--- src/rtl/fifo_wr_arbiter_pkg.sv ---
// fifo_arb_pkg: shared types and default sizes for the FIFO write-side arbiter.
// Holds the FSM state encoding, the default FIFO geometry and the credit
// counter width that matches that default geometry.
package fifo_arb_pkg;

  localparam int DEF_FIFO_WIDTH = 16;
  localparam int DEF_FIFO_DEPTH = 8;
  // Counter must hold the value DEPTH itself (empty FIFO), hence DEPTH+1.
  localparam int CREDIT_W       = $clog2(DEF_FIFO_DEPTH + 1);

  typedef enum logic [1:0] {
    IDLE   = 2'd0,
    ACTIVE = 2'd1,
    STALL  = 2'd2
  } arb_state_e;

endpackage

--- src/rtl/fifo_wr_arbiter_if.sv ---
// fifo_wr_arbiter_if: bundles the requester handshake, the FIFO write port and
// the arbiter status lines.
//   req / req_data       : requester requests and packed per-requester data
//   gnt                  : one-hot grant pulse back to the requesters
//   fifo_wr_en/_data_in  : write strobe and data towards the FIFO
//   fifo_rd_pop          : successful FIFO read (from the consumer)
//   fifo_overflow        : FIFO overflow flag
//   credits / stall / err: arbiter status
// master = arbiter side, slave = environment (requesters, FIFO, consumer).
interface fifo_wr_arbiter_if
  import fifo_arb_pkg::*;
#(
  parameter int NUM_REQ    = 4,
  parameter int FIFO_WIDTH = DEF_FIFO_WIDTH,
  parameter int FIFO_DEPTH = DEF_FIFO_DEPTH
);
  localparam int CNT_W = $clog2(FIFO_DEPTH + 1);

  logic [NUM_REQ-1:0]            req;
  logic [NUM_REQ*FIFO_WIDTH-1:0] req_data;
  logic [NUM_REQ-1:0]            gnt;
  logic                          fifo_wr_en;
  logic [FIFO_WIDTH-1:0]         fifo_data_in;
  logic                          fifo_rd_pop;
  logic                          fifo_overflow;
  logic [CNT_W-1:0]              credits;
  logic                          stall;
  logic                          err;

  modport master (
    input  req, req_data, fifo_rd_pop, fifo_overflow,
    output gnt, fifo_wr_en, fifo_data_in, credits, stall, err
  );

  modport slave (
    output req, req_data, fifo_rd_pop, fifo_overflow,
    input  gnt, fifo_wr_en, fifo_data_in, credits, stall, err
  );

endinterface

--- src/rtl/fifo_wr_arbiter_rr_pick.sv ---
// rr_pick: combinational rotate-priority encoder.
//   elig  : eligible requester mask
//   ptr   : index where the search starts (wraps modulo N)
//   win   : one-hot winner (all zero when nothing is eligible)
//   valid : at least one requester is eligible
module rr_pick #(
  parameter int N     = 4,
  parameter int PTR_W = $clog2(N)
) (
  input  logic [N-1:0]     elig,
  input  logic [PTR_W-1:0] ptr,
  output logic [N-1:0]     win,
  output logic             valid
);

  logic [PTR_W-1:0] idx_s;
  logic             hit_s;

  // Walk the requesters starting at ptr; the first eligible one wins.
  always_comb begin
    win   = '0;
    valid = 1'b0;
    idx_s = ptr;
    hit_s = 1'b0;
    for (int k = 0; k < N; k++) begin
      idx_s      = PTR_W'((int'(ptr) + k) % N);
      hit_s      = !valid && elig[idx_s];
      win[idx_s] = win[idx_s] | hit_s;
      valid      = valid | hit_s;
    end
  end

endmodule

--- src/rtl/fifo_wr_arbiter.sv ---
// fifo_wr_arbiter: round-robin arbiter sharing one FIFO write port among
// NUM_REQ producers. A credit counter mirrors the free FIFO slots so a write
// is only issued when a slot is guaranteed; overflow or credit inconsistency
// sets a sticky error.
//   clk, rst : clock and synchronous active-high reset
//   bus      : requester handshake, FIFO write port and status (master side)
module fifo_wr_arbiter
  import fifo_arb_pkg::*;
#(
  parameter int NUM_REQ    = 4,
  parameter int FIFO_WIDTH = DEF_FIFO_WIDTH,
  parameter int FIFO_DEPTH = DEF_FIFO_DEPTH
) (
  input  logic               clk,
  input  logic               rst,
  fifo_wr_arbiter_if.master  bus
);

  localparam int CNT_W = $clog2(FIFO_DEPTH + 1);
  localparam int PTR_W = $clog2(NUM_REQ);
  localparam logic [CNT_W-1:0] FULL_CREDITS = CNT_W'(FIFO_DEPTH);
  localparam logic [PTR_W-1:0] LAST_REQ     = PTR_W'(NUM_REQ - 1);

  arb_state_e              state_q, state_d;
  logic [PTR_W-1:0]        rr_ptr_q, rr_ptr_d;
  logic [NUM_REQ-1:0]      gnt_q, gnt_d;
  logic                    wr_en_q, wr_en_d;
  logic [FIFO_WIDTH-1:0]   data_q, data_d;
  logic [CNT_W-1:0]        credits_q, credits_d;
  logic                    err_q, err_d;

  logic [NUM_REQ-1:0]      elig_s;
  logic [NUM_REQ-1:0]      win_s;
  logic                    pick_valid_s;
  logic                    issue_s;
  logic                    stall_cond_s;
  logic [PTR_W-1:0]        win_idx_s;
  logic [FIFO_WIDTH-1:0]   sel_data_s;

  // The requester granted last cycle has not yet replaced its item, so mask it.
  assign elig_s  = bus.req & ~gnt_q;
  // Conservative: a pop in this cycle never makes an issue legal at zero credits.
  assign issue_s = pick_valid_s && (credits_q != {CNT_W{1'b0}});

  rr_pick #(
    .N     (NUM_REQ),
    .PTR_W (PTR_W)
  ) u_pick (
    .elig  (elig_s),
    .ptr   (rr_ptr_q),
    .win   (win_s),
    .valid (pick_valid_s)
  );

  // Convert the one-hot winner into an index and select its data slice.
  always_comb begin
    win_idx_s  = {PTR_W{1'b0}};
    sel_data_s = {FIFO_WIDTH{1'b0}};
    for (int k = 0; k < NUM_REQ; k++) begin
      win_idx_s  = win_idx_s | (win_s[k] ? PTR_W'(k) : {PTR_W{1'b0}});
      sel_data_s = sel_data_s |
                   (win_s[k] ? bus.req_data[k*FIFO_WIDTH +: FIFO_WIDTH] : {FIFO_WIDTH{1'b0}});
    end
  end

  // Next-state, credit, pointer, output and error computation.
  always_comb begin
    credits_d = credits_q;
    case ({issue_s, bus.fifo_rd_pop})
      2'b10:   credits_d = credits_q - CNT_W'(1);
      // A pop with all credits home means the FIFO was empty: saturate.
      2'b01:   credits_d = (credits_q == FULL_CREDITS) ? credits_q : credits_q + CNT_W'(1);
      default: credits_d = credits_q;
    endcase

    // Stall is judged on the credits that will be visible next cycle, so a
    // pop lifts it immediately and stall=1 always coincides with credits=0.
    stall_cond_s = (|elig_s) && (credits_d == {CNT_W{1'b0}});
    case ({issue_s, stall_cond_s})
      2'b10, 2'b11: state_d = ACTIVE;
      2'b01:        state_d = STALL;
      default:      state_d = IDLE;
    endcase

    if (issue_s) begin
      rr_ptr_d = (win_idx_s == LAST_REQ) ? {PTR_W{1'b0}} : win_idx_s + PTR_W'(1);
      data_d   = sel_data_s;
    end else begin
      rr_ptr_d = rr_ptr_q;
      data_d   = data_q;
    end
    gnt_d   = issue_s ? win_s : {NUM_REQ{1'b0}};
    wr_en_d = issue_s;

    err_d = err_q | bus.fifo_overflow |
            (bus.fifo_rd_pop && (credits_q == FULL_CREDITS));
  end

  // State and output registers with synchronous reset.
  always_ff @(posedge clk) begin
    if (rst) begin
      state_q   <= IDLE;
      rr_ptr_q  <= {PTR_W{1'b0}};
      gnt_q     <= {NUM_REQ{1'b0}};
      wr_en_q   <= 1'b0;
      data_q    <= {FIFO_WIDTH{1'b0}};
      credits_q <= FULL_CREDITS;
      err_q     <= 1'b0;
    end else begin
      state_q   <= state_d;
      rr_ptr_q  <= rr_ptr_d;
      gnt_q     <= gnt_d;
      wr_en_q   <= wr_en_d;
      data_q    <= data_d;
      credits_q <= credits_d;
      err_q     <= err_d;
    end
  end

  assign bus.gnt          = gnt_q;
  assign bus.fifo_wr_en   = wr_en_q;
  assign bus.fifo_data_in = data_q;
  assign bus.credits      = credits_q;
  assign bus.stall        = (state_q == STALL);
  assign bus.err          = err_q;

endmodule

--- src/flat_wrapper.sv ---
// flat-port wrapper written by rule: the top's interface ports become plain ports
module fifo_wr_arbiter_flat import fifo_arb_pkg::*;
#(
  parameter int NUM_REQ    = 4,
  parameter int FIFO_WIDTH = DEF_FIFO_WIDTH,
  parameter int FIFO_DEPTH = DEF_FIFO_DEPTH
)
  (clk, rst, bus_req, bus_req_data, bus_fifo_rd_pop, bus_fifo_overflow, bus_gnt, bus_fifo_wr_en, bus_fifo_data_in, bus_credits, bus_stall, bus_err);
  fifo_wr_arbiter_if #(.NUM_REQ(NUM_REQ), .FIFO_WIDTH(FIFO_WIDTH), .FIFO_DEPTH(FIFO_DEPTH)) bus_i ();
  input  logic clk;
  input  logic rst;
  input wire logic [$bits(bus_i.req)-1:0] bus_req;
  input wire logic [$bits(bus_i.req_data)-1:0] bus_req_data;
  input wire logic [$bits(bus_i.fifo_rd_pop)-1:0] bus_fifo_rd_pop;
  input wire logic [$bits(bus_i.fifo_overflow)-1:0] bus_fifo_overflow;
  output wire logic [$bits(bus_i.gnt)-1:0] bus_gnt;
  output wire logic [$bits(bus_i.fifo_wr_en)-1:0] bus_fifo_wr_en;
  output wire logic [$bits(bus_i.fifo_data_in)-1:0] bus_fifo_data_in;
  output wire logic [$bits(bus_i.credits)-1:0] bus_credits;
  output wire logic [$bits(bus_i.stall)-1:0] bus_stall;
  output wire logic [$bits(bus_i.err)-1:0] bus_err;
  assign bus_i.req = bus_req;
  assign bus_i.req_data = bus_req_data;
  assign bus_i.fifo_rd_pop = bus_fifo_rd_pop;
  assign bus_i.fifo_overflow = bus_fifo_overflow;
  assign bus_gnt = bus_i.gnt;
  assign bus_fifo_wr_en = bus_i.fifo_wr_en;
  assign bus_fifo_data_in = bus_i.fifo_data_in;
  assign bus_credits = bus_i.credits;
  assign bus_stall = bus_i.stall;
  assign bus_err = bus_i.err;
  fifo_wr_arbiter #(.NUM_REQ(NUM_REQ), .FIFO_WIDTH(FIFO_WIDTH), .FIFO_DEPTH(FIFO_DEPTH)) u_core (.clk(clk), .rst(rst), .bus(bus_i));
endmodule
--- config.mk ---
export PLATFORM = asap7
export DESIGN_NAME = fifo_wr_arbiter_flat
export DESIGN_NICKNAME = d
export VERILOG_FILES = /design/src/rtl/fifo_wr_arbiter_pkg.sv /design/src/rtl/fifo_wr_arbiter_if.sv /design/src/rtl/fifo_wr_arbiter_rr_pick.sv /design/src/rtl/fifo_wr_arbiter.sv /design/src/flat_wrapper.sv
export SDC_FILE = /design/constraint.sdc
export NUM_CORES = 1
export LEC_CHECK = 0
export ABC_AREA = 0
export BUFFER_PORTS_ARGS = -buffer_cell BUFx2_ASAP7_75t_R
export CORE_MARGIN = 1
export CORE_UTILIZATION = 45
export CORNER = TC
export CTS_CLUSTER_DIAMETER = 50
export DETAILED_ROUTE_END_ITERATION = 7
export GPL_TIMING_DRIVEN = 0
export PLACE_DENSITY = 0.78
export SLEW_MARGIN = 10
export SYNTH_ARGS = -nofsm -noshare
export SYNTH_HDL_FRONTEND = slang
export SYNTH_SLANG_ARGS = --single-unit
--- constraint.sdc ---
# times in ps, capacitances in fF
create_clock -name clk -period 605 [get_ports clk]
set_input_delay 30.25 -clock clk [delete_from_list [all_inputs] [get_ports clk]]
set_output_delay 30.25 -clock clk [all_outputs]
set_load 0.5 [all_outputs]
* Yosys cells after proc, flatten, opt, wreduce, memory -nomap -nowiden
Cells that the tools add are included.
Cells by class: $add $sub $neg 6, $lt $le $gt $ge 8, equality and inequality tests 8, multiplexer cells 38, bitwise operators 18, reduce and logical (&&, ||, !) cells 18
Operators by type and width (count):
- $mux 16 | 4
- $or 16x16->16 | 3
- $bmux 1 s2 | 8
- $mux 1 | 13
- $bwmux 4 | 3
- $lt 2x3->1 const B | 4
- $eq 2x2->1 const B | 5
- $logic_and 1x1->1 | 10
- $or 1x1->1 | 9
- $and 4x4->4 | 2
- $demux 1 s2 | 4
- $ge 2x1->1 const B | 4
- $pmux 4 s2 | 1
- $mux 2 | 3
- $add 2x1->2 const B | 2
- $add 2x2->2 const B | 2
- $add 4x1->4 const B | 1
- $eq 2x1->1 const B | 2
- $eq 4x4->1 const B | 1
- $logic_not 4->1 | 1
- $mux 4 | 1
- $not 4->4 | 1
- $or 2x2->2 | 2
- $pmux 2 s2 | 1
- 6 further kinds | 9
Word-level totals: bits in registers 30, bits of input ports 72, output and inout bits 27, word-level logic and storage cells 103

* Logic depth before layout (Yosys ltp)
word-level depth 23, depth in mapped cells 8, depth with buffers taken out 5

* Modules after synthesis
From an unflattened synthesis, not the netlist that was laid out.
Unflattened totals: cell total of the unflattened synthesis 204, area, all modules 26.419 um^2
By module, submodules not included:
- fifo_wr_arbiter | instances 1, cells an instance 181, area an instance 24.174 um^2, seq. area each 8.748 um^2
- rr_pick | instances 1, cells an instance 23, area an instance 2.245 um^2, seq. area each 0.000 um^2

* Worst setup path after synthesis
No wires, ideal clock.
path kind flip-flop to flip-flop, from reg u_core.gnt_q[0], in the netlist u_core.bus.gnt[0], to reg u_core.data_q[0], in the netlist u_core.bus.fifo_data_in[0], library setup time 20.1 ps, arrival 237.9 ps, required time 584.9 ps, path slack 347.0 ps, cell stages (with the launch flop) 8, path buffers 2, clock period less this slack 258.0 ps, path through DFFHQNx1 NAND2x1 OA21x2 OA211x2 BUFx3 BUFx3 AO221x1 OA211x2
On the way: longest elaborated chain between the ends 22, elaborated cells on any way between the ends 41, those cells by class mux: 21; bitwise: 13; reduce/logical: 7
RTL lines:
- from (decl) | RTL line fifo_wr_arbiter.sv:26 | logic [NUM_REQ-1:0] gnt_q, gnt_d;
- from (signal assigned) | RTL line fifo_wr_arbiter.sv:104 | gnt_q <= {NUM_REQ{1'b0}};
- from (signal assigned) | RTL line fifo_wr_arbiter.sv:112 | gnt_q <= gnt_d;
- $not 4->4 (*) | RTL line fifo_wr_arbiter.sv:41 | assign elig_s = bus.req & ~gnt_q;
- $and 4x4->4 (*) | RTL line fifo_wr_arbiter.sv:41
- $bmux 1 s2 | RTL line fifo_wr_arbiter_rr_pick.sv:27 | hit_s = !valid && elig[idx_s];
- $mux 1 (implied by the code) | RTL line fifo_wr_arbiter_rr_pick.sv:27
- $or 1x1->1 | RTL line fifo_wr_arbiter_rr_pick.sv:28 | win[idx_s] = win[idx_s] | hit_s;
- $and 4x4->4 (no line)
- $bmux 1 s2 | RTL line fifo_wr_arbiter_rr_pick.sv:28
- $mux 1 (implied by the code) | RTL line fifo_wr_arbiter_rr_pick.sv:28
- [... 4 more ...]
- $or 1x1->1 | RTL line fifo_wr_arbiter_rr_pick.sv:28
- $bwmux 4 | RTL line fifo_wr_arbiter_rr_pick.sv:28
- $bmux 1 s2 | RTL line fifo_wr_arbiter_rr_pick.sv:28
- $mux 1 (implied by the code) | RTL line fifo_wr_arbiter_rr_pick.sv:28
- $or 1x1->1 | RTL line fifo_wr_arbiter_rr_pick.sv:28
- $bwmux 4 | RTL line fifo_wr_arbiter_rr_pick.sv:28
- $mux 16 | RTL line fifo_wr_arbiter.sv:62 | (win_s[k] ? bus.req_data[k*FIFO_WIDTH +: FIFO_WIDTH] : {FIFO_WIDTH{1'b0}});
- $or 16x16->16 (3 in a row) | RTL line fifo_wr_arbiter.sv:61 | sel_data_s = sel_data_s |
- to (signal assigned) | RTL line fifo_wr_arbiter.sv:106 | data_q <= {FIFO_WIDTH{1'b0}};
- to (signal assigned) | RTL line fifo_wr_arbiter.sv:114 | data_q <= data_d;
- to (decl) | RTL line fifo_wr_arbiter.sv:28 | logic [FIFO_WIDTH-1:0] data_q, data_d;
Every way passes the cells marked *; elsewhere a longest branch is shown, timed or not. The select of a mux whose other input is x is not followed. A chain may end at the register's enable or synchronous reset.

* Worst setup path after layout
from reg u_core.gnt_q[0], in the netlist u_core.bus.gnt[0], to reg u_core.data_q[2], in the netlist u_core.bus.fifo_data_in[2]
The elaborated chain is that of the path after synthesis.

==> impl_metrics.json <==
{
  "path_delay_family": "compound AO/OA/AOI/OAI gates",
  "clock_path_buffers": 2,
  "vias_per_cell": 6.651,
  "via_count": 2421,
  "rsz0062_at_grt": "false",
  "core_sq_um": 54.72,
  "cts_tree": "done",
  "fp.dieH_um": 9.581,
  "cp.required_ps": 643,
  "clkSlewWorstSetupHoldPaths_ps": 29,
  "final_core_util": 0.6414,
  "vdd.ir_drop.worst_mv": 1.549,
  "worstSkewPairLatency_ps": 49,
  "grt.total_usage": 0.08952,
  "area.growth.synth_to_final_pct": 35.68,
  "yosys.area_share.xor_xnor": 0.02480,
  "largest_area_contributor_in_the_synthesized_netlist": "DFFHQNx1_ASAP7_75t_R",
  "drc": 0,
  "run_status": "completed",
  "max-cap-violations": 0,
  "tightest_slew_ps": 59.10,
  "clock-root-buffer": "BUFx2_ASAP7_75t_R",
  "final_net_count": 382,
  "fraction_of_layout_instances_using_a_drive_strength_above_1": 0.5226,
  "grt_start_max_net_pins": 11,
  "floorplan.rows": 27,
  "postRouteAntennaNets": 0,
  "worst_path_largest_cell_delay_ps": 72,
  "syn-mean-instance-area_sq_um": 0.1262,
  "timing.final.ws_setup_ps": 328.1,
  "report.power.total_w": 0.0002697,
  "timing.hold.worst.class": "in -> reg",
  "width_of_the_die_um": 9.581,
  "timing.critical_path.buf_inv": 2,
  "cp_capture_type": "register",
  "reg2reg_slack_ps": 328,
  "via_count_of_the_first_global_routing_pass": 2296,
  "syn-cell-area_sq_um": 25.87,
  "simple_gate_share_of_the_synthesized_area": 0.1793,
  "numClockSinks": 30,
  "final_min_period_over_clock_period": 0.4577,
  "worstSetupStartpoint": "u_core.bus.gnt[0]$_SDFF_PP0_",
  "worst_r2r_path_depth": 7,
  "portBuffers": 96,
  "finalWirelength_um": 653,
  "dieArea_sq_um": 91.80,
  "firstDrtPassIters": 4,
  "power_density_over_cell_area_nw_per_um2": 7685,
  "worstPathCellList": "NAND2x1 > OA21x2 > OA211x2 > BUFx3 > BUFx3 > AO221x1 > OA211x2",
  "netlist_instances": 205,
  "standard_cell_with_the_maximum_stage_delay_on_the_critical_path": "DFFHQNx1_ASAP7_75t_R",
  "grt_remaining_overflow": 0,
  "slew_headroom": 0.8153,
  "timing.fmax_mhz": 3612,
  "diode_count": 0,
  "crit_arrival_ps": 315,
  "synth-async-reset-ratio": 0,
  "worst_clock_skew_ps": 3.765,
  "synth-warning-count": 1,
  "final.setup.tns_ps": 0,
  "place_hpwl_um": 504,
  "yosys_register_bits": 30,
  "cts-resized-gates": 0,
  "final_max_slew_viol_count": 0,
  "first_iter_violations": 64,
  "synth.top_cells.by_area": "DFFHQNx1_ASAP7_75t_R (34%), AO221x1_ASAP7_75t_R (9.6%), OA211x2_ASAP7_75t_R (9.0%)",
  "initial_core_util": 0.4727,
  "synthesis.nets": 277,
  "dpl_worst_slack_ps": 328.9,
  "h-tree-depth": 2,
  "routedWlPerCell_um": 1.794,
  "synthDominantCellAreaShare": 0.3382,
  "crit_path_end": "u_core.bus.fifo_data_in[2]$_SDFFE_PP0P_",
  "pin_count": 99,
  "report.final.hold_viol_count": 0,
  "cp_max_fanout": 10,
  "synth-adder-area-share": 0,
  "critical_path_depth": 7,
  "count_of_different_cell_masters_after_synthesis": 28,
  "dominant_register_cell_in_the_synthesized_netlist": "DFFHQNx1_ASAP7_75t_R",
  "place.detailed.instances": 355,
  "compound_gate_portion_of_the_synthesized_area": 0.3377,
  "start_kind": "register",
  "critical_path_class": "reg -> reg",
  "seq_area_frac_synth": 0.3382,
  "final-setup-viol-count": 0,
  "grt_first_pass_wirelength_um": 1031,
  "numCtsBuffers": 5,
  "gp_routability_congestion": 0.5150,
  "finalCriticalPeriod_ps": 276.9,
  "reg2reg_capture_point": "u_core.bus.fifo_data_in[2]$_SDFFE_PP0P_",
  "synth_comb_area_leader": "compound AO/OA/AOI/OAI gates",
  "total_leakage_power_nw": 28.69,
  "final_cell_count_no_fill": 364,
  "crit-reg2reg-launch": "u_core.bus.gnt[0]$_SDFF_PP0_"
}
how the worst min path moves through the flow:
stage / from / cells after the start / endpoint
after floorplan: bus_fifo_overflow / 2 / u_core.bus.err$_SDFF_PP0_
after global placement: bus_fifo_overflow / 3 / u_core.bus.err$_SDFF_PP0_
after detailed placement: bus_fifo_overflow / 3 / u_core.bus.err$_SDFF_PP0_
after CTS: bus_fifo_rd_pop / 3 / u_core.state_q[1]$_SDFF_PP0_
after global routing: bus_fifo_rd_pop / 3 / u_core.state_q[1]$_SDFF_PP0_
final: bus_fifo_rd_pop / 3 / u_core.state_q[1]$_SDFF_PP0_
state kept, by name (all words and copies together), names as in the netlist:
register / count
u_core.bus.fifo_data_in: 16
u_core.rr_ptr_q: 2
u_core.bus.fifo_wr_en: 1
u_core.bus.err: 1
u_core.bus.credits: 4
u_core.state_q: 2
u_core.bus.gnt: 4
cells by family after synthesis:
kind of cell | Yosys count
DFF | 30
AOI/OAI and AO/OA | 70
xor gates and xnor gates | 4
buffers and inverters | 49
and+or+nand+nor | 52
worst register-to-register path: cells and delay by family (launching register included):
kind | cells | stage delay (ps)
compound gates | 4 | 108
flops | 1 | 72
buf+inv | 2 | 55
simple gates | 1 | 32
per-stage QoR:
step                hold slack (ps)  instance area, sq um
floorplan                     38.12                 25.86
global placement              55.87                 34.44
detailed placement            56.74                 34.44
CTS                           13.90                 35.09
global route                  14.34                 35.09
finish                        14.82                 35.09
Yosys cell counts (2+ instances only):
| cell | number |
|---|---|
| NAND2x1_ASAP7_75t_R | 24 |
| AO22x1_ASAP7_75t_R | 3 |
| AOI211x1_ASAP7_75t_R | 2 |
| AOI22x1_ASAP7_75t_R | 2 |
| AND3x1_ASAP7_75t_R | 4 |
| OA211x2_ASAP7_75t_R | 20 |
| INVx1_ASAP7_75t_R | 31 |
| BUFx3_ASAP7_75t_R | 3 |
| DFFHQNx1_ASAP7_75t_R | 30 |
| BUFx2_ASAP7_75t_R | 10 |
| OR3x1_ASAP7_75t_R | 2 |
| AO221x1_ASAP7_75t_R | 17 |
| BUFx6f_ASAP7_75t_R | 3 |
| NOR2x1_ASAP7_75t_R | 5 |
| AO32x1_ASAP7_75t_R | 18 |
| XNOR2x2_ASAP7_75t_R | 3 |
| AO21x1_ASAP7_75t_R | 4 |
| AND2x2_ASAP7_75t_R | 12 |
| OR4x1_ASAP7_75t_R | 2 |
| AND4x1_ASAP7_75t_R | 2 |
routing by layer:
metal	wire (um)	track usage	vias up
M1	-	-	957
M2	237	0.1939	1225
M3	262	0.1597	197
M4	114	0.04745	42
M5	39	0.04097	0
M6	0	0	0
M7	0	0	-
final cells by class:
cell class / instances / area, sq um
Inverter: 32 / 1.414
Buffer: 17 / 1.691
Clock buffer: 7 / 0.5103
Timing Repair Buffer: 98 / 7.144
Sequential cell: 30 / 8.748
Multi-Input combinational cell: 126 / 14.01
Tap cell: 54 / 1.575
Fill cell: 318 / 19.62
placed cells by master, fill, tap and decap left out, types with 3 or more instances in the layout:
cell and count:
INVx1_ASAP7_75t_R 31, NAND2x1_ASAP7_75t_R 24, AO32x1_ASAP7_75t_R 18, BUFx3_ASAP7_75t_R 3, AND2x2_ASAP7_75t_R 12, AND3x1_ASAP7_75t_R 4, BUFx6f_ASAP7_75t_R 3, AO22x1_ASAP7_75t_R 3
OA211x2_ASAP7_75t_R 20, AO21x1_ASAP7_75t_R 4, NOR2x1_ASAP7_75t_R 5, XNOR2x2_ASAP7_75t_R 3, AO221x1_ASAP7_75t_R 17, DFFHQNx1_ASAP7_75t_R 30, BUFx2_ASAP7_75t_R 115
what timing repair did:
action                                  4_1_cts  5_1_grt
hold endpoints to repair                      2        0
hold buffers                                  2        0
endpoints found under the setup margin        0        0
setup buffers                                 0        0
report_power, final:
group,leakage [nW],internal [W],switching [W]
Sequential,6.79,0.0000870,0.0000135
Clock,0.477,0.0000117,0.0000192
Combinational,21.4,0.0000782,0.0000602
Note: power is estimated with default switching activity, not from simulation.
